This design was run with a modified .lib file in place of the original IHP SG13G2 PDK's. Gate delays, capacitances and power were changed (see the excerpt below), so these are not the results of the original IHP SG13G2. The PDK's .lef, .gds and wire RC files are unchanged.

## config.mk

```make
export PLATFORM = ihp-sg13g2
export DESIGN_NAME = watchdog_sequencer
export DESIGN_NICKNAME = d
export VERILOG_FILES = /design/src/rtl/watchdog_sequencer.sv
export SDC_FILE = /design/constraint.sdc
export NUM_CORES = 1
export LEC_CHECK = 0
export ABC_AREA = 1
export BUFFER_PORTS_ARGS = -buffer_cell sg13g2_buf_2
export CORE_UTILIZATION = 56
export CTS_BUF_LIST = sg13g2_buf_8
export DETAILED_ROUTE_END_ITERATION = 16
export LIB_FILES = /design/modified/sg13g2_stdcell_typ_1p20V_25C.lib
export PLACE_DENSITY = 0.79
export SLEW_MARGIN = 25
export SYNTH_ARGS = -nofsm -noshare
export SYNTH_HDL_FRONTEND = slang
export SYNTH_SLANG_ARGS = --single-unit
```

## constraint.sdc

```tcl
create_clock -name i_clk -period 3.3 [get_ports i_clk]
set_clock_uncertainty 0.2 [all_clocks]
set_input_delay 0.165 -clock i_clk [delete_from_list [all_inputs] [get_ports i_clk]]
set_output_delay 0.165 -clock i_clk [all_outputs]
set_load 0.05 [all_outputs]
```

## src/rtl/watchdog_sequencer.sv

```systemverilog
// watchdog_sequencer: clears, arms and qualifies one watchdog, retrying on timeout
// and reporting a sticky pass/fail result per check.
module watchdog_sequencer #(
  parameter int RETRY_MAX      = 3,
  parameter int RETRY_W        = 4,
  parameter int MATCH_HOLD     = 16,
  parameter int CLR_CYCLES     = 2,
  parameter int BACKOFF_CYCLES = 1000
) (
  input  logic               i_clk,
  input  logic               i_rst,
  input  logic               i_start,
  input  logic               i_abort,
  input  logic               i_timeout_event,
  input  logic               i_match_event,
  output logic               o_wd_rst,
  output logic               o_timer_en,
  output logic               o_busy,
  output logic               o_done,
  output logic               o_pass,
  output logic               o_fail,
  output logic [RETRY_W-1:0] o_attempts
);
  localparam int CW = $clog2(CLR_CYCLES) + 1;
  localparam int BW = $clog2(BACKOFF_CYCLES) + 1;
  localparam int MW = $clog2(MATCH_HOLD) + 1;
  localparam logic [CW-1:0] CLR_LAST = CW'(CLR_CYCLES - 1);
  localparam logic [BW-1:0] BO_LAST = BW'(BACKOFF_CYCLES - 1);
  localparam logic [MW-1:0] MATCH_LAST = MW'(MATCH_HOLD - 1);
  localparam logic [RETRY_W-1:0] ATT_LAST = RETRY_W'(RETRY_MAX + 1);

  typedef enum logic [2:0] {IDLE, CLEAR, ARM, BACKOFF, DONE} state_e;

  state_e state_q, state_d;
  logic [CW-1:0] clr_cnt_q, clr_cnt_d;
  logic [BW-1:0] bo_cnt_q, bo_cnt_d;
  logic [MW-1:0] match_cnt_q, match_cnt_d;
  logic [RETRY_W-1:0] att_q, att_d;
  logic pass_q, pass_d, fail_q, fail_d;
  logic wd_rst_q, timer_en_q, busy_q, done_q;

  always_comb begin
    state_d     = state_q;
    clr_cnt_d   = clr_cnt_q;
    bo_cnt_d    = bo_cnt_q;
    match_cnt_d = match_cnt_q;
    att_d       = att_q;
    pass_d      = pass_q;
    fail_d      = fail_q;
    case (state_q)
      IDLE: if (i_start) begin
        state_d   = CLEAR;
        clr_cnt_d = '0;
        att_d     = RETRY_W'(1);
        pass_d    = 1'b0;
        fail_d    = 1'b0;
      end
      CLEAR: if (i_abort) begin
        state_d = DONE;
        fail_d  = 1'b1;
      end else if (clr_cnt_q == CLR_LAST) begin
        state_d     = ARM;
        match_cnt_d = '0;
      end else clr_cnt_d = clr_cnt_q + 1'b1;
      ARM: begin
        match_cnt_d = i_match_event ? match_cnt_q + 1'b1 : '0;
        // Priority: abort, then pass, then timeout.
        if (i_abort) begin
          state_d = DONE;
          fail_d  = 1'b1;
        end else if (i_match_event && match_cnt_q == MATCH_LAST) begin
          state_d = DONE;
          pass_d  = 1'b1;
        end else if (i_timeout_event && att_q == ATT_LAST) begin
          state_d = DONE;
          fail_d  = 1'b1;
        end else if (i_timeout_event) begin
          state_d  = BACKOFF;
          bo_cnt_d = '0;
          att_d    = att_q + 1'b1;
        end
      end
      BACKOFF: if (i_abort) begin
        state_d = DONE;
        fail_d  = 1'b1;
      end else if (bo_cnt_q == BO_LAST) begin
        state_d   = CLEAR;
        clr_cnt_d = '0;
      end else bo_cnt_d = bo_cnt_q + 1'b1;
      DONE: state_d = IDLE;
      default: state_d = IDLE;
    endcase
  end

  // Outputs are registered from the next state so they line up with state_q.
  always_ff @(posedge i_clk or posedge i_rst) begin
    if (i_rst) begin
      state_q     <= IDLE;
      clr_cnt_q   <= '0;
      bo_cnt_q    <= '0;
      match_cnt_q <= '0;
      att_q       <= '0;
      pass_q      <= 1'b0;
      fail_q      <= 1'b0;
      wd_rst_q    <= 1'b1;
      timer_en_q  <= 1'b0;
      busy_q      <= 1'b0;
      done_q      <= 1'b0;
    end else begin
      state_q     <= state_d;
      clr_cnt_q   <= clr_cnt_d;
      bo_cnt_q    <= bo_cnt_d;
      match_cnt_q <= match_cnt_d;
      att_q       <= att_d;
      pass_q      <= pass_d;
      fail_q      <= fail_d;
      wd_rst_q    <= state_d != ARM;
      timer_en_q  <= state_d == ARM;
      busy_q      <= state_d != IDLE;
      done_q      <= state_d == DONE;
    end
  end

  assign o_wd_rst   = wd_rst_q;
  assign o_timer_en = timer_en_q;
  assign o_busy     = busy_q;
  assign o_done     = done_q;
  assign o_pass     = pass_q;
  assign o_fail     = fail_q;
  assign o_attempts = att_q;
endmodule

```

## ihp-sg13g2_excerpts/config.mk

```make
# From ihp-sg13g2/config.mk (excerpt)
# A value set with ?= is a default, which the design's own settings replace.
export DONT_USE_CELLS += \
sg13g2_lgcp_1 \
sg13g2_sighold \
sg13g2_slgcp_1 \
sg13g2_dfrbp_2
export IO_PLACER_V ?= Metal2
export IO_PLACER_H ?= Metal3
export MIN_ROUTING_LAYER    ?= Metal2
export MAX_ROUTING_LAYER    ?= Metal5
```

## ihp-sg13g2_excerpts/tech.lef

```lef
# From ihp-sg13g2/lef/sg13g2_tech.lef (excerpt)
LAYER Metal2
  TYPE ROUTING ;
  DIRECTION VERTICAL ;
  PITCH 0.48 ;
  WIDTH 0.20 ;
END Metal2
LAYER Metal3
  TYPE ROUTING ;
  DIRECTION HORIZONTAL ;
  PITCH 0.42 ;
  WIDTH 0.20 ;
END Metal3
LAYER Metal4
  TYPE ROUTING ;
  DIRECTION VERTICAL ;
  PITCH 0.48 ;
  WIDTH 0.20 ;
END Metal4
LAYER Metal5
  TYPE ROUTING ;
  DIRECTION HORIZONTAL ;
  PITCH 0.42 ;
  WIDTH 0.20 ;
END Metal5
# From ihp-sg13g2/lef/sg13g2_stdcell.lef (excerpt)
SITE CoreSite
  CLASS CORE ;
  SIZE 0.48 BY 3.78 ;
END CoreSite
```

## ihp-sg13g2_excerpts/setRC.tcl

```tcl
# From ihp-sg13g2/setRC.tcl (excerpt)
# Resistance in kohm and capacitance in pF, per um of wire. Final timing uses extracted values instead.
set_layer_rc -layer Metal2 -resistance 2.53519E-03 -capacitance 1.69121E-04
set_layer_rc -layer Metal3 -resistance 1.54329E-03 -capacitance 1.82832E-04
set_layer_rc -layer Metal4 -resistance 6.31424E-04 -capacitance 1.66454E-04
set_layer_rc -layer Metal5 -resistance 6.84051E-04 -capacitance 8.57431E-05
set_wire_rc -signal -resistance 2.07259E-03 -capacitance 1.73072E-04
set_wire_rc -clock -resistance 2.48603E-03 -capacitance 1.44812E-04
```

## ihp-sg13g2_excerpts/modified/cells.lib

```liberty
/* modified .lib: these are not the original PDK's values */
/* Excerpt of the modified library that the flow read. Cells: for some kinds of gate, the type with
   the most instances after synthesis of the first run. It also covers part of the worst setup path
   after layout of the first run. Some of that path's arcs have their delay table, with only the
   index points near the path's slews and loads. The other tables are samples, cut to their first
   index points. Other cells, attributes and tables are omitted. */
/* /design/modified/sg13g2_stdcell_typ_1p20V_25C.lib (modified) */
library (sg13g2_stdcell_typ_1p20V_25C) {
  delay_model : table_lookup;
  capacitive_load_unit (1,pf);
  leakage_power_unit : "1pW";
  time_unit : "1ns";
  voltage_unit : "1V";
  nom_voltage : 1.2;
  power_lut_template (POWER_7x7ds1) {
    variable_1 : input_transition_time;
    variable_2 : total_output_net_capacitance;
  }
  lu_table_template (TIMING_DELAY_7x7ds1) {
    variable_1 : input_net_transition;
    variable_2 : total_output_net_capacitance;
  }
  power_lut_template (passive_POWER_7x1ds1) {
    variable_1 : input_transition_time;
  }
  cell (sg13g2_a21oi_1) {
    area : 9.072;
    cell_leakage_power : 212.927;
    pin (Y) {
      direction : "output";
      function : "!((A1*A2)+B1)";
      max_capacitance : 0.3;
      timing () {
        related_pin : "A1";
        timing_sense : negative_unate;
        timing_type : combinational;
        cell_rise (TIMING_DELAY_7x7ds1) {
          index_1 ("0.0186, 0.0966");
          index_2 ("0.001, 0.0234");
          values ( \
            "0.0351826, 0.134027", \
            "0.0544859, 0.158371" \
          );
        }
      }
    }
    pin (A1) {
      direction : "input";
      capacitance : 0.00412907;
    }
    pin (A2) {
      direction : "input";
      capacitance : 0.0041778;
    }
    pin (B1) {
      direction : "input";
      capacitance : 0.00394326;
    }
  }
  cell (sg13g2_buf_1) {
    area : 7.2576;
    pin (X) {
      direction : "output";
      function : "A";
      max_capacitance : 0.3;
      timing () {
        related_pin : "A";
        timing_sense : positive_unate;
        timing_type : combinational;
        cell_rise (TIMING_DELAY_7x7ds1) {
          index_1 ("0.0966, 0.174");
          index_2 ("0.0234, 0.039");
          values ( \
            "0.108936, 0.140799", \
            "0.124669, 0.15647" \
          );
        }
      }
    }
    pin (A) {
      direction : "input";
      capacitance : 0.00212759;
    }
  }
  cell (sg13g2_buf_4) {
    area : 14.5152;
    cell_leakage_power : 620.731;
    pin (X) {
      direction : "output";
      function : "A";
      max_capacitance : 1.2;
    }
    pin (A) {
      direction : "input";
      capacitance : 0.00348002;
    }
  }
  cell (sg13g2_dfrbpq_1) {
    area : 48.9888;
    cell_leakage_power : 1128.24;
    pin (Q) {
      direction : "output";
      function : "IQ";
      max_capacitance : 0.3;
      timing () {
        related_pin : "CLK";
        timing_sense : non_unate;
        timing_type : rising_edge;
        cell_rise (TIMING_DELAY_7x7ds1) {
          index_1 ("0.0186, 0.0966, 0.174");
          index_2 ("0.001, 0.0234");
          values ( \
            "0.121923, 0.172814", \
            "0.151229, 0.202568", \
            "0.171251, 0.222495" \
          );
        }
      }
    }
    pin (CLK) {
      direction : "input";
      capacitance : 0.00315744;
      internal_power () {
        rise_power (passive_POWER_7x1ds1) {
          index_1 ("0.0186, 0.0966, 0.174");
          values ( \
            "0.0141399, 0.0136454, 0.0136792" \
          );
        }
      }
    }
    pin (D) {
      direction : "input";
      capacitance : 0.00161837;
    }
    pin (RESET_B) {
      direction : "input";
      capacitance : 0.00579879;
    }
    ff (IQ,IQN) {
      clear : "RESET_B'";
      clocked_on : "CLK";
      next_state : "D";
    }
  }
  cell (sg13g2_inv_1) {
    area : 5.4432;
    cell_leakage_power : 139.867;
    pin (Y) {
      direction : "output";
      function : "!(A)";
      max_capacitance : 0.3;
      timing () {
        related_pin : "A";
        timing_sense : negative_unate;
        timing_type : combinational;
        cell_rise (TIMING_DELAY_7x7ds1) {
          index_1 ("0.0186, 0.0966");
          index_2 ("0.001, 0.0234");
          values ( \
            "0.0199478, 0.08235", \
            "0.0386384, 0.123558" \
          );
        }
      }
    }
    pin (A) {
      direction : "input";
      capacitance : 0.0029248;
    }
  }
  cell (sg13g2_mux2_1) {
    area : 18.144;
    cell_leakage_power : 374.435;
    pin (X) {
      direction : "output";
      function : "(!S*A0)+(S*A1)";
      max_capacitance : 0.3;
      timing () {
        related_pin : "A0";
        timing_sense : positive_unate;
        timing_type : combinational;
        cell_rise (TIMING_DELAY_7x7ds1) {
          index_1 ("0.0186, 0.0966");
          index_2 ("0.001, 0.0234");
          values ( \
            "0.0902045, 0.170837", \
            "0.130753, 0.211765" \
          );
        }
      }
    }
    pin (A0) {
      direction : "input";
      capacitance : 0.00261372;
    }
    pin (A1) {
      direction : "input";
      capacitance : 0.00271153;
    }
    pin (S) {
      direction : "input";
      capacitance : 0.00474729;
    }
  }
  cell (sg13g2_nand2_1) {
    area : 7.2576;
    cell_leakage_power : 200.677;
    pin (Y) {
      direction : "output";
      function : "!(A*B)";
      max_capacitance : 0.3;
      internal_power () {
        related_pin : "B";
        rise_power (POWER_7x7ds1) {
          index_1 ("0.0186, 0.0966");
          index_2 ("0.001, 0.0234, 0.039");
          values ( \
            "0.00234014, 0.00251714, 0.00248753", \
            "0.00215713, 0.00235383, 0.00236007" \
          );
        }
      }
    }
    pin (A) {
      direction : "input";
      capacitance : 0.00288593;
    }
    pin (B) {
      direction : "input";
      capacitance : 0.00297812;
    }
  }
  cell (sg13g2_nand2_2) {
    area : 10.8864;
    pin (Y) {
      direction : "output";
      function : "!(A*B)";
      max_capacitance : 0.6;
      timing () {
        related_pin : "A";
        timing_sense : negative_unate;
        timing_type : combinational;
        cell_fall (TIMING_DELAY_7x7ds1) {
          index_1 ("0.0186, 0.0966");
          index_2 ("0.001, 0.0468");
          values ( \
            "0.0233176, 0.107929", \
            "0.0408779, 0.142703" \
          );
        }
      }
    }
    pin (A) {
      direction : "input";
      capacitance : 0.00559162;
    }
    pin (B) {
      direction : "input";
      capacitance : 0.00571313;
    }
  }
  cell (sg13g2_nor2_1) {
    area : 7.2576;
    cell_leakage_power : 106.142;
    pin (Y) {
      direction : "output";
      function : "!(A+B)";
      max_capacitance : 0.3;
      internal_power () {
        related_pin : "B";
        rise_power (POWER_7x7ds1) {
          index_1 ("0.0186, 0.0966, 0.174");
          index_2 ("0.001, 0.0234, 0.039");
          values ( \
            "0.00313466, 0.00372097, 0.00372449", \
            "0.0030176, 0.00336552, 0.00341536", \
            "0.00323384, 0.00333448, 0.0033612" \
          );
        }
      }
    }
    pin (A) {
      direction : "input";
      capacitance : 0.00377044;
    }
    pin (B) {
      direction : "input";
      capacitance : 0.00361963;
    }
  }
  cell (sg13g2_nor2_2) {
    area : 10.8864;
    pin (Y) {
      direction : "output";
      function : "!(A+B)";
      max_capacitance : 0.3;
      timing () {
        related_pin : "B";
        timing_sense : negative_unate;
        timing_type : combinational;
        cell_rise (TIMING_DELAY_7x7ds1) {
          index_1 ("0.0186, 0.0966, 0.174");
          index_2 ("0.001, 0.0234, 0.039");
          values ( \
            "0.0276442, 0.0883923, 0.129028", \
            "0.0459106, 0.118585, 0.160133", \
            "0.0553099, 0.143836, 0.189058" \
          );
        }
      }
    }
    pin (A) {
      direction : "input";
      capacitance : 0.00719612;
    }
    pin (B) {
      direction : "input";
      capacitance : 0.00694936;
    }
  }
  cell (sg13g2_o21ai_1) {
    area : 9.072;
    cell_leakage_power : 314.067;
    pin (Y) {
      direction : "output";
      function : "!((A1+A2)*B1)";
      max_capacitance : 0.3;
      timing () {
        related_pin : "A1";
        timing_sense : negative_unate;
        timing_type : combinational;
        cell_rise (TIMING_DELAY_7x7ds1) {
          index_1 ("0.0186, 0.0966, 0.174");
          index_2 ("0.001, 0.0234, 0.039");
          values ( \
            "0.0895676, 0.29966, 0.443519", \
            "0.127767, 0.343083, 0.48732", \
            "0.152605, 0.380245, 0.525011" \
          );
        }
      }
    }
    pin (A1) {
      direction : "input";
      capacitance : 0.00337155;
    }
    pin (A2) {
      direction : "input";
      capacitance : 0.0033406;
    }
    pin (B1) {
      direction : "input";
      capacitance : 0.00320963;
    }
  }
  cell (sg13g2_or2_1) {
    area : 9.072;
    cell_leakage_power : 260.812;
    pin (X) {
      direction : "output";
      function : "(A+B)";
      max_capacitance : 0.3;
      timing () {
        related_pin : "A";
        timing_sense : positive_unate;
        timing_type : combinational;
        cell_rise (TIMING_DELAY_7x7ds1) {
          index_1 ("0.0186, 0.0966");
          index_2 ("0.001, 0.0234, 0.039");
          values ( \
            "0.0400204, 0.0868621, 0.1177", \
            "0.0664066, 0.11362, 0.144495" \
          );
        }
      }
    }
    pin (A) {
      direction : "input";
      capacitance : 0.00239469;
    }
    pin (B) {
      direction : "input";
      capacitance : 0.00222821;
    }
  }
}
```

Results with the modified .lib:
**Word level (Yosys, flattened, before mapping)**

Cells that the tools add are included.

- Flip-flop bits (word level): 31
- Input port bits: 6
- Output and inout bits: 10
- Word-level logic and storage cells: 98

- Add/subtract/negate cells: 4
- Eq/ne operators: 25
- Mux-type cells: 42
- Reduce and logical (&&, ||, !) cells: 16

Operators by type and width:

| operator | count |
|---|---|
| $mux 11 | 6 |
| $mux 3 | 9 |
| $ne 2x2->1 const B | 12 |
| $pmux 11 s2 | 1 |
| $mux 4 | 5 |
| $mux 5 | 3 |
| $pmux 3 s4 | 1 |
| $reduce_and 6->1 | 2 |
| $add 11x1->11 const B | 1 |
| $eq 11x10->1 const B | 1 |
| $mux 2 | 5 |
| $pmux 5 s2 | 1 |
| $eq 3x2->1 const B | 3 |
| $reduce_bool 3->1 | 3 |
| $pmux 4 s2 | 1 |
| $mux 1 | 7 |
| $reduce_and 7->1 | 1 |
| $ne 3x3->1 const B | 2 |
| $pmux 2 s3 | 1 |
| $reduce_bool 2->1 | 3 |
| $add 5x1->5 const B | 1 |
| $eq 5x4->1 const B | 1 |
| $reduce_and 5->1 | 1 |
| $add 4x1->4 const B | 1 |
| other kinds (14) | 15 |

**Depth between registers and ports, before layout**

Gate-level depths: netlist of the first run.

- Depth after elaboration: 7
- Depth in mapped cells: 10
- Gate-level depth less buffers: 10

**Worst setup path before layout of the first run**

No wires, ideal clock.

- Kind: reg-to-reg
- Start point: register, netlist name o_done
- End point: register match_cnt_q[4]
- Library setup time: 0.104 ns
- Data arrival time: 0.857 ns
- Data required time: 2.996 ns
- Setup slack: 2.139 ns
- Stages on the path, launching flop included: 9
- Buffers on the path: 0
- Clock period less this slack: 1.161 ns
- Path through: dfrbpq_1 -> inv_4 -> nand2_2 -> nor2_2 -> inv_4 -> nor2_2 -> nand2_2 -> nor2b_1 -> o21ai_1

RTL lines:

| item | line | RTL |
|---|---|---|
| end signal, assigned | 113 | `match_cnt_q <= match_cnt_d;` |
| end, declared | 37 | `logic [MW-1:0] match_cnt_q, match_cnt_d;` |

**Worst setup path after layout of the first run**

- Start point: register match_cnt_q[0]
- End point: register bo_cnt_q[1]

- Cells in the longest elaborated chain, start to end: 4

RTL lines:

| item | line | RTL |
|---|---|---|
| $eq 5x4->1 | 71 | `end else if (i_match_event && match_cnt_q == MATCH_LAST) begin` |
| $logic_and 1x1->1 | 71 |  |
| $ne 2x2->1 (no source line) | - |  |
| $reduce_and 7->1 (no source line) | - |  |
| end signal, assigned | 112 | `bo_cnt_q <= bo_cnt_d;` |
| end, declared | 36 | `logic [BW-1:0] bo_cnt_q, bo_cnt_d;` |

Every way passes these cells.
A chain may end at the register's enable or synchronous reset.

**Use of the excerpt's cells after synthesis of the first run**

Instances and area:

| cell | count | area (sq um) |
|---|---|---|
| nand2_1 | 72 | 522.5 |
| dfrbpq_1 | 30 | 1469.7 |
| nor2_1 | 26 | 188.7 |
| inv_1 | 23 | 125.2 |
| a21oi_1 | 14 | 127.0 |
| nand2_2 | 5 | 54.4 |
| nor2_2 | 5 | 54.4 |
| o21ai_1 | 4 | 36.3 |
| mux2_1 | 1 | 18.1 |
| buf_4 | 1 | 14.5 |
| or2_1 | 1 | 9.1 |
| other types (10) | 52 | 497.1 |
| total | 234 | 3117.1 |

**Cell delays on the worst setup path of the routed design of the first run**

Extracted parasitics: loads include the wires, and delays are computed at the effective capacitance, not at the whole load.

- Kind: reg-to-reg
- Clock arrival at the launching flip-flop: 0.1141 ns

Arc by arc:

| cell | arc | edges | wire delay to the input (ns) | input transition (ns) | load (pF) | cell delay (ns) | output arrival (ns) |
|---|---|---|---|---|---|---|---|
| dfrbpq_1 | CLK -> Q | rise -> rise | 0.0000 | 0.0168 | 0.0160 | 0.1552 | 0.2693 |
| nand2_2 | A -> Y | rise -> fall | 0.0002 | 0.0571 | 0.0151 | 0.0605 | 0.3301 |
| nor2_2 | B -> Y | fall -> rise | 0.0002 | 0.0508 | 0.0211 | 0.0939 | 0.4242 |
| nand4_1 | A -> Y | rise -> fall | 0.0002 | 0.0934 | 0.0167 | 0.1785 | 0.6028 |
| nand3_1 | A -> Y | fall -> rise | 0.0002 | 0.1796 | 0.0035 | 0.0617 | 0.6648 |
| nand2_1 | A -> Y | rise -> fall | 0.0000 | 0.0537 | 0.0162 | 0.0923 | 0.7571 |
| nand2_1 | A -> Y | fall -> rise | 0.0001 | 0.0895 | 0.0291 | 0.1189 | 0.8761 |
| buf_1 | A -> X | rise -> rise | 0.0002 | 0.1096 | 0.0238 | 0.1124 | 0.9887 |
| nand2_1 | A -> Y | rise -> fall | 0.0001 | 0.0757 | 0.0038 | 0.0506 | 1.0394 |
| nand2_1 | A -> Y | fall -> rise | 0.0000 | 0.0364 | 0.0050 | 0.0334 | 1.0728 |

- Data arrival time: 1.0729 ns
- Data required time: 3.1207 ns
- Setup slack: 2.0479 ns

Results with the modified .lib:
==> out/results.txt, run 1 <==
Gpl congestion -> 0.4865
Leak -> 228.1 nW
Top post-synthesis cells by count -> nand2_1, dfrbpq_1, nor2_1
Worst hold path type -> flop to flop
ANT cells -> 0
Nets -> 272
R2R cell count -> 9
End of the worst hold path -> o_pass
Sequential-to-total area share from yosys stat -> 0.4715
Fin worst setup slack -> 2.048 ns
RSZ-0062 raised after global routing -> no
Final worst-path cycle share -> 0.3794
DR DRC count -> 0
Maximum root-to-sink buffer count -> 2
CP Capture Type -> flop
Vias per cell -> 5.703
Max-fanout violation count -> 0
Max Slew Vio Count -> 0
Main synth FF type -> dfrbpq_1
Detailed Routing Iterations Pass 1 -> 4
Worst setup SP type -> flop
Share of the synthesized area in the top cell type -> 0.4715
Fill cell count -> 288
Cell type with the largest total area after synthesis -> dfrbpq_1
Top-count cell post-synth -> nand2_1
Clk sink count -> 30
Cell area after synthesis -> 3117 um^2
Reg2Reg Setup Slack -> 2.05 ns
Via Count -> 1,517
Vias in the first global route -> 1,505
Post-layout instance area -> 3511 um^2
Final hold vios -> 0
Initial antenna violation count -> 0
HPWL after DPL -> 3734 um
Worst-path fanout max -> 6
CP Data Arrival Time -> 1.07 ns
Avg Cell Area, Syn -> 13.32 um^2
Die area -> 12,010 um^2
Die H -> 109.6 um
Num rows -> 19
First-pass GRT wire length -> 8337 um
Clock Latency Late Sink -> 0.12 ns
Post-CTS Hold Buffers -> 0
Max-Cap Viols -> 0
Buffers on Ports -> 15
Post-DR wirelength/cell -> 18.00 um
Least-Margin Pin Slew -> 0.2088 ns
Tot GR Track Use -> 0.06182
Post-Syn Nets -> 240
Reg clk slew, reported paths -> 0.02 ns
Post-CTS sizing -> 0
Total I/O pin count -> 16
Post-CTS setup buffer count -> 0
Iter 0 DRT Violations -> 98
TritonCTS buffer count -> 9
Placed cell areas -> 3288 um^2
Setup_tns -> 0 ns
Largest net degree at the start of global routing -> 9
CTS tree -> done
Final wirelength -> 4789 um
Chip width -> 109.6 um
Max VDD drop -> 0.002724 V
HP Start -> o_pass
Crit Path Category -> flop to flop
Tmin final -> 1.252 ns
Distinct cells, synth -> 21
Hold_ws -> 0.02316 ns
Tap cells -> 0
Worst Hold Depth -> 2
CP required -> 3.12 ns
Fmax -> 798.6 MHz
Clock H-tree levels -> 3
Initial Utilization -> 0.5871
Pwr/cell area -> 425.0 nW/um^2
Synth Warn # -> 1
Register bit count reported by yosys -> 30
Core outline area -> 5309 um^2
Post-place setup slack -> 2.075 ns
Overflow after GRT -> 0
Area Growth Syn to Fin -> 12.63%
Share of cells above drive strength 1 -> 0.1391
Synth top area cells -> dfrbpq_1, nand2_1, nor2_1, nand3_1, a21oi_1
Final ANT Viol Nets -> 0
Status -> finished clean
Final setup vio count -> 0
Root buffer cell -> buf_8
FF-to-FF End -> bo_cnt_q[1]
Worst rel slew slack -> 0.9167
Critical register-to-register path startpoint -> match_cnt_q[0]
Post-Synthesis Cells -> 234
-- layout make-up --
| class | instances | area [um^2] | share of cell area |
|---|---|---|---|
| flip-flops and latches | 30 | 1470 | 0.4186 |
| inverters | 25 | 147.0 | 0.04186 |
| clock buffers | 9 | 212.3 | 0.06047 |
| multi-input cells | 177 | 1477 | 0.4207 |
| repair buffers | 23 | 194.1 | 0.05530 |
| clock inverters | 2 | 10.89 | 0.003101 |
-- cell usage in the layout (no fill, tap or decap), drive strengths merged --
| cell type | netlist | routed |
|---|---|---|
| nand3 | 18 | 18 |
| mux2 | 1 | 1 |
| or2 | 1 | 1 |
| nor2b | 8 | 8 |
| nand2 | 77 | 77 |
| nand4 | 5 | 5 |
| a21o | 1 | 1 |
| nor2 | 31 | 31 |
| dfrbpq | 30 | 30 |
| inv | 25 | 27 |
| nor3 | 6 | 6 |
| buf | 2 | 32 |
| a21oi | 15 | 15 |
| nand3b | 1 | 1 |
| nand2b | 9 | 9 |
| o21ai | 4 | 4 |
-- layer usage --
metal	vias to the layer above	global-route usage	share of wire	wire [um]
Metal5	-	0	0	0
Metal4	0	0	0.023	111
Metal3	21	0.09061	0.43	2058
Metal2	665	0.1669	0.55	2620
Metal1	831	-	-	-
-- critical path: stages (launching register included) --
cell,delay (ns)
dfrbpq_1,0.16
nand2_2,0.06
nor2_2,0.09
nand4_1,0.18
nand3_1,0.06
nand2_1,0.09
nand2_1,0.12
buf_1,0.11
nand2_1,0.05
nand2_1,0.03
-- metrics by stage --
step / cells / utilization / total power, mW
after floorplan: 234 / - / 1.005
after global placement: 255 / 0.6193 / 1.077
after detailed placement: 255 / 0.6193 / 1.081
after CTS: 266 / 0.6613 / 1.499
after global routing: 266 / 0.6613 / 1.546
final: 266 / 0.6613 / 1.492
-- registers in the layout, indices dropped and copies added (netlist names) --
signal	flops
o_done	1
match_cnt_q	5
o_timer_en	1
o_busy	1
state_q	2
bo_cnt_q	11
clr_cnt_q	2
o_fail	1
o_attempts	4
o_wd_rst	1
o_pass	1
-- power by group --
part           switching [mW]  internal [mW]
combinational           0.189          0.112
sequential             0.0306          0.746
clock                   0.105          0.310
-- logic make-up (layout without fill, tap and decap cells) --
family                 count (synthesis)  after routing  share of synthesized area
AO/OA/AOI/OAI                         20             20                    0.06112
buffers and inverters                 27             59                    0.05471
flip-flops                            30             30                     0.4715
multiplexers                           1              1                   0.005821
AND/OR/NAND/NOR                      156            156                     0.4069
-- worst max-delay path by stage --
| stage | startpoint | to | slack, ns | cells past startpoint |
|---|---|---|---|---|
| after floorplan | o_done | match_cnt_q[4] | 2.14 | 8 |
| after global placement | match_cnt_q[0] | bo_cnt_q[5] | 2.09 | 9 |
| after CTS | match_cnt_q[0] | bo_cnt_q[1] | 2.06 | 9 |
| after global routing | match_cnt_q[1] | bo_cnt_q[1] | 1.93 | 9 |
| final | match_cnt_q[0] | bo_cnt_q[1] | 2.05 | 9 |
| after detailed placement | match_cnt_q[0] | bo_cnt_q[5] | 2.07 | 9 |
(Power assumes the default switching activity.)
==> run 2, diff against run 1 <==
--- a/config.mk
+++ b/config.mk
@@ -7,7 +7,7 @@
 export LEC_CHECK = 0
 export ABC_AREA = 1
 export BUFFER_PORTS_ARGS = -buffer_cell sg13g2_buf_2
-export CORE_UTILIZATION = 56
+export CORE_UTILIZATION = 54
 export CTS_BUF_LIST = sg13g2_buf_8
 export DETAILED_ROUTE_END_ITERATION = 16
 export LIB_FILES = /design/modified/sg13g2_stdcell_typ_1p20V_25C.lib
==> constraint.sdc (replaced) <==
create_clock -name i_clk -period 1.1 [get_ports i_clk]
set_clock_uncertainty 0.2 [all_clocks]
set_input_delay 0.055 -clock i_clk [delete_from_list [all_inputs] [get_ports i_clk]]
set_output_delay 0.055 -clock i_clk [all_outputs]
set_load 0.05 [all_outputs]
Results with the modified .lib:
==> run 2 against run 1 <==
Clock-buffer cell count is the same. Sequential power grew to 3.0 times the previous value. Sequential share of layout area down 2.6 points. First-iteration DRC count shrank 40%.
==> out/results.txt, run 2 (same netlist as run 1, synthesis figures left out) <==
Clk sink count -> 30 (unchanged)
Post-DR wirelength/cell -> 17.14 um (-4.8%)
Leak -> 221.3 nW (-3.0%)
Max-Cap Viols -> 0 (unchanged)
CP delay by family, top -> simple AND/OR/NAND/NOR gates
Root buffer cell -> buf_8
Chip width -> 111.0 um (+1.2%)
Worst hold path type -> input pin to async pin
Worst path most repeated cell -> nor2_2
Max-fanout violation count -> 0 (unchanged)
Reg2Reg Setup Slack -> 0.04 ns (-2.01 ns)
Worst rel slew slack -> 0.9322 (+0.01546)
CP Capture Type -> flop
Most frequent cells in the layout -> nand2_1, inv_1, dfrbpq_1
Num rows -> 19 (unchanged)
Clock H-tree levels -> 3 (unchanged)
Status -> finished clean
Critical register-to-register path startpoint -> state_q[1]
Max Slew Vio Count -> 0 (unchanged)
Nets -> 292 (+7.4%)
Final ANT Viol Nets -> 0 (unchanged)
Cell Chain, Critical Path -> nand2_2, nor2_2, inv_4, nor2_2, buf_2, nand4_1, o21ai_1
DR DRC count -> 0 (unchanged)
Max reg flops -> 11 (unchanged)
Critical Path Source -> state_q[1]
Maximum root-to-sink buffer count -> 2 (unchanged)
R2R cell count -> 7 (-2)
Setup_tns -> 0 ns (unchanged)
Fmax -> 943.3 MHz (+18%)
FF-to-FF End -> match_cnt_q[4]
Fin worst setup slack -> 0.03987 ns (-2.008 ns)
Vias per cell -> 5.430 (-4.8%)
Pwr/cell area -> 1228 nW/um^2 (+190%)
WP depth -> 7 (-2)
Least-Margin Pin Slew -> 0.1701 ns (-0.03877 ns)
Footprint of the multi-input gates -> 1502 um^2 (+1.7%)
TritonCTS buffer count -> 9 (unchanged)
Via Count -> 1,580 (+4.2%)
Die area -> 12,320 um^2 (+2.5%)
Final wirelength -> 4988 um (+4.2%)
Total I/O pin count -> 16 (unchanged)
Gpl congestion -> 0.4724 (-2.9%)
Final worst-path cycle share -> 0.9638 (+0.5843)
FF/Latch Area -> 1475 um^2 (+0.37%)
First-pass GRT wire length -> 8215 um (-1.5%)
RSZ-0062 raised after global routing -> yes
CP Data Arrival Time -> 0.85 ns (-0.22 ns)
Detailed Routing Iterations Pass 1 -> 4 (unchanged)
CP max-delay cell -> dfrbpq_1
Initial Utilization -> 0.5759 (-0.01122)
ANT cells -> 0 (unchanged)
Worst-path fanout max -> 6 (unchanged)
Tot GR Track Use -> 0.06072 (-0.001096)
Worst setup SP type -> flop
Critical path's largest stage delay -> 0.17 ns (about the same)
WP buf/inv -> 2 (+1)
Core outline area -> 5412 um^2 (+1.9%)
CTS tree -> done
Crit Path Category -> flop to flop
Final setup vio count -> 0 (unchanged)
Largest Register -> bo_cnt_q
Buffers on Ports -> 15 (unchanged)
Reg clk slew, reported paths -> 0.02 ns (about the same)
Tmin final -> 1.060 ns (-0.1920 ns)
HPWL after DPL -> 3795 um (+1.6%)
Initial antenna violation count -> 0 (unchanged)
Largest net degree at the start of global routing -> 9 (unchanged)
Vias in the first global route -> 1,527 (+1.5%)
Final hold vios -> 0 (unchanged)
Overflow after GRT -> 0 (unchanged)
Tap cells -> 0 (unchanged)
Share of cells above drive strength 1 -> 0.1856 (+0.04647)
CP required -> 0.89 ns (-2.23 ns)
Clock Latency Late Sink -> 0.11 ns (about the same)
Fill cell count -> 276 (-4.2%)
Area Growth Syn to Fin -> 20.66%
Post-place setup slack -> 0.02387 ns (-2.051 ns)
Most common cell after layout, fill and taps aside -> nand2_1
Die H -> 111.0 um (+1.2%)
Iter 0 DRT Violations -> 59 (-40%)
Max VDD drop -> 0.01523 V (+460%)
Crit path to -> match_cnt_q[4]
[run 2: changes by cell type in the layout (fill, tap and decap cells not counted), sizes merged]
| cell | delta |
|---|---|
| dlygate4sd3 | +1 |
| inv | +5 |
| buf | +19 |
[run 2: final cells by class]
class                      instances  area share
clock buffer                       9     0.05644
clock inverter                     7     0.01013
sequential                        30      0.3922
multi-input combinational        177      0.3994
timing repair buffer              43      0.1023
inverter                          25     0.03956
[run 2: worst min-delay path by stage]
stage / depth (start not counted) / startpoint / to
after global routing: 5 / i_start / clr_cnt_q[0]
after floorplan: 2 / i_abort / o_done
after CTS: 5 / i_start / clr_cnt_q[0]
final: 2 / i_rst / o_attempts[0]
after detailed placement: 1 / clr_cnt_q[1] / clr_cnt_q[1]
after global placement: 2 / o_pass / o_pass
[run 2: per-stage QoR]
step	hold WS (ns)	utilization	cell area [um^2]	power, mW	std cells
2_1_floorplan	-0.02651	-	3119	3.020	234
3_3_place_gp	0.01788	0.6336	3429	3.295	270
3_5_place_dp	0.01934	0.6336	3429	3.314	270
4_1_cts	0.002505	0.6829	3696	4.612	287
5_1_grt	0.02677	0.6949	3761	4.801	291
6_report	0.02070	0.6949	3761	4.619	291
[run 2: what timing repair did]
| action | in CTS | in global routing |
|---|---|---|
| setup buffers | 0 | 4 |
| hold buffers | 1 | 0 |
| gates resized for setup | 0 | 13 |
| hold endpoints to repair | 3 | 0 |
| endpoints found under the setup margin | 0 | 20 |
[run 2: worst reg2reg max path, stage by stage, from the launching register on]
cell      delay (ns)
dfrbpq_1        0.17
nand2_2         0.08
nor2_2          0.10
inv_4           0.06
nor2_2          0.06
buf_2           0.08
nand4_1         0.09
o21ai_1         0.10
[run 2: power by group]
group	internal, mW	switching, mW
registers	2.25	0.0979
clock network	0.945	0.337
logic	0.413	0.579
[run 2: metal layers]
layer	wire length, um	vias up	track usage
Metal4	72	0	0
Metal5	0	-	0
Metal3	2227	17	0.09683
Metal1	-	878	-
Metal2	2689	685	0.1531
==> run 3, diff against run 2 <==
--- a/config.mk
+++ b/config.mk
@@ -6,12 +6,13 @@
 export NUM_CORES = 1
 export LEC_CHECK = 0
 export ABC_AREA = 1
-export BUFFER_PORTS_ARGS = -buffer_cell sg13g2_buf_2
-export CORE_UTILIZATION = 54
+export CAP_MARGIN = 30
+export CORE_UTILIZATION = 56
 export CTS_BUF_LIST = sg13g2_buf_8
 export DETAILED_ROUTE_END_ITERATION = 16
+export DONT_BUFFER_PORTS = 1
 export LIB_FILES = /design/modified/sg13g2_stdcell_typ_1p20V_25C.lib
-export PLACE_DENSITY = 0.79
+export PLACE_DENSITY = 0.78
 export SLEW_MARGIN = 25
 export SYNTH_ARGS = -nofsm -noshare
 export SYNTH_HDL_FRONTEND = slang
==> constraint.sdc (replaced) <==
create_clock -name i_clk -period 1.1 [get_ports i_clk]
set_clock_uncertainty 0.2 [all_clocks]
set_input_delay 0.165 -clock i_clk [delete_from_list [all_inputs] [get_ports i_clk]]
set_output_delay 0.165 -clock i_clk [all_outputs]
set_load 0.05 [all_outputs]
Results with the modified .lib:
==> run 3 against run 2 <==
Flip-flop and latch count stayed put. Clock-buffer cell count is the same. Sequential power is 3% higher. Sequential share of layout area grew 0.56 points. Largest cell class unchanged. Largest power group unchanged.
==> out/results.txt, run 3 (same netlist as run 1, synthesis figures left out) <==
ANT cells -> 0 (unchanged)
CP required -> 0.92 ns (+0.03 ns)
Crit Path Category -> flop to flop
Status -> finished clean
First-pass GRT wire length -> 8640 um (+5.2%)
Total I/O pin count -> 16 (unchanged)
Tmin final -> 1.046 ns (-0.01458 ns)
Post-DR wirelength/cell -> 18.53 um (+8.1%)
Worst rel slew slack -> 0.9172 (-0.01499)
Final hold vios -> 0 (unchanged)
Post-Layout Cell Count -> 286 (-1.7%)
Nets -> 287 (-1.7%)
Post-place setup slack -> -0.001440 ns (-0.02531 ns)
Core outline area -> 5309 um^2 (-1.9%)
Fmax -> 956.4 MHz (+1.4%)
Vias in the first global route -> 1,546 (+1.2%)
Max Slew Vio Count -> 0 (unchanged)
Detailed Routing Iterations Pass 1 -> 4 (unchanged)
Root buffer cell -> buf_8
Clk sink count -> 30 (unchanged)
Tot GR Track Use -> 0.06542 (+0.004697)
Post-layout instance area -> 3718 um^2 (-1.2%)
Placed cell areas -> 3311 um^2 (-3.4%)
Final wirelength -> 5300 um (+6.3%)
Final setup vio count -> 0 (unchanged)
Pwr/cell area -> 1241 nW/um^2 (+1.1%)
Worst hold path type -> flop to flop
Maximum root-to-sink buffer count -> 2 (unchanged)
CP Capture Type -> flop
Buffers on Ports -> 0 (-15)
Gpl congestion -> 0.4607 (-2.5%)
Area Growth Syn to Fin -> 19.27%
Leak -> 211.8 nW (-4.3%)
Metal4 wire length -> 145 um (+100%)
Initial Utilization -> 0.5871 (+0.01122)
TritonCTS buffer count -> 9 (unchanged)
Chip width -> 109.6 um (-1.2%)
Most common cell after layout, fill and taps aside -> nand2_1
Worst setup SP type -> flop
DR DRC count -> 0 (unchanged)
HPWL after DPL -> 3921 um (+3.3%)
Vias per cell -> 5.503 (+1.4%)
Total Power -> 4.614 mW (-0.11%)
Final ANT Viol Nets -> 0 (unchanged)
Overflow after GRT -> 0 (unchanged)
Reg clk slew, reported paths -> 0.02 ns (about the same)
Final worst-path cycle share -> 0.9505 (-0.01325)
Metal2 wire length -> 3156 um (+17%)
Iter 0 DRT Violations -> 108 (+83%)
Clock Latency Late Sink -> 0.11 ns (about the same)
DR WL Metal3 -> 1998 um (-10%)
Max-fanout violation count -> 0 (unchanged)
Largest net degree at the start of global routing -> 9 (unchanged)
Via Count -> 1,574 (-0.38%)
Tap cells -> 0 (unchanged)
Die H -> 109.6 um (-1.2%)
Max-Cap Viols -> 0 (unchanged)
Num rows -> 19 (unchanged)
Worst-path fanout max -> 5 (-1)
Largest Register -> bo_cnt_q
Most frequent cells in the layout -> nand2_1, buf_1, inv_1
Initial antenna violation count -> 0 (unchanged)
Die area -> 12,010 um^2 (-2.5%)
CTS tree -> done
Least-Margin Pin Slew -> 0.2077 ns (+0.03759 ns)
Share of cells above drive strength 1 -> 0.1748 (-0.01074)
Final Core Density -> 0.7003 (+0.005335)
Max VDD drop -> 0.01368 V (-10%)
CP Data Arrival Time -> 0.86 ns (about the same)
Placed Cells incl. Taps -> 261 (-3.3%)
Fin worst setup slack -> 0.05445 ns (+0.01458 ns)
Max reg flops -> 11 (unchanged)
Clock H-tree levels -> 3 (unchanged)
## run 3: changes by cell type in the layout (fill, tap and decap cells not counted), sizes merged
cell  change
buf       -5
## run 3: worst paths after layout
path | startpoint | endpoint | slack (ns) | cells after the start
min in group asynchronous | i_rst | bo_cnt_q[2] | 0.09 | 1
hold reg to reg | clr_cnt_q[1] | clr_cnt_q[1] | 0.02 | 1
setup reg to reg | o_done | o_pass | 0.05 | 8
hold / removal | clr_cnt_q[1] | clr_cnt_q[1] | 0.02 | 1
max in group asynchronous | i_rst | clr_cnt_q[1] | 0.45 | 2
setup / recovery | o_done | o_pass | 0.05 | 8
## run 3: area by class of cell
class	instances	area, um^2
Clock buffer	9	212.3
Fill cell	263	1591
Clock inverter	7	38.10
Timing Repair Buffer	38	312.1
Inverter	25	152.4
Multi-Input combinational cell	177	1524
Sequential cell	30	1479
## run 3: metrics by stage
| step | hold WS, ns | TNS, ns |
|---|---|---|
| 2_1_floorplan | 0.008356 | -0.01075 |
| 3_3_place_gp | 0.01840 | -0.007014 |
| 3_5_place_dp | 0.02143 | -0.001440 |
| 4_1_cts | 0.02612 | 0 |
| 5_1_grt | 0.03714 | -0.02469 |
| 6_report | 0.02294 | 0 |
## run 3: worst max-delay path, cell delays in order (launching register included)
cell,delay [ns]
dfrbpq_2,0.16
inv_4,0.03
nand2_2,0.05
nor2_2,0.10
buf_2,0.10
a21o_1,0.09
buf_1,0.09
a21oi_1,0.06
nor2_1,0.06
## run 3: what timing repair did
action | CTS | global route
resized for setup | 1 | 22
hold buffers | 1 | 0
hold endpoints to repair | 2 | 0
setup endpoints to repair | 2 | 18
setup buffers | 0 | 8
pin swaps | 0 | 8
## run 3: metal layers
| layer | share of wire | track usage |
|---|---|---|
| Metal2 | 0.60 | 0.1818 |
| Metal3 | 0.38 | 0.09210 |
| Metal4 | 0.027 | 0 |
| Metal5 | 0 | 0 |
## run 3: where the power goes
part / switching, mW / internal [mW]
registers: 0.164 / 2.25
logic: 0.535 / 0.397
clock network: 0.323 / 0.944
total: 1.02 / 3.59
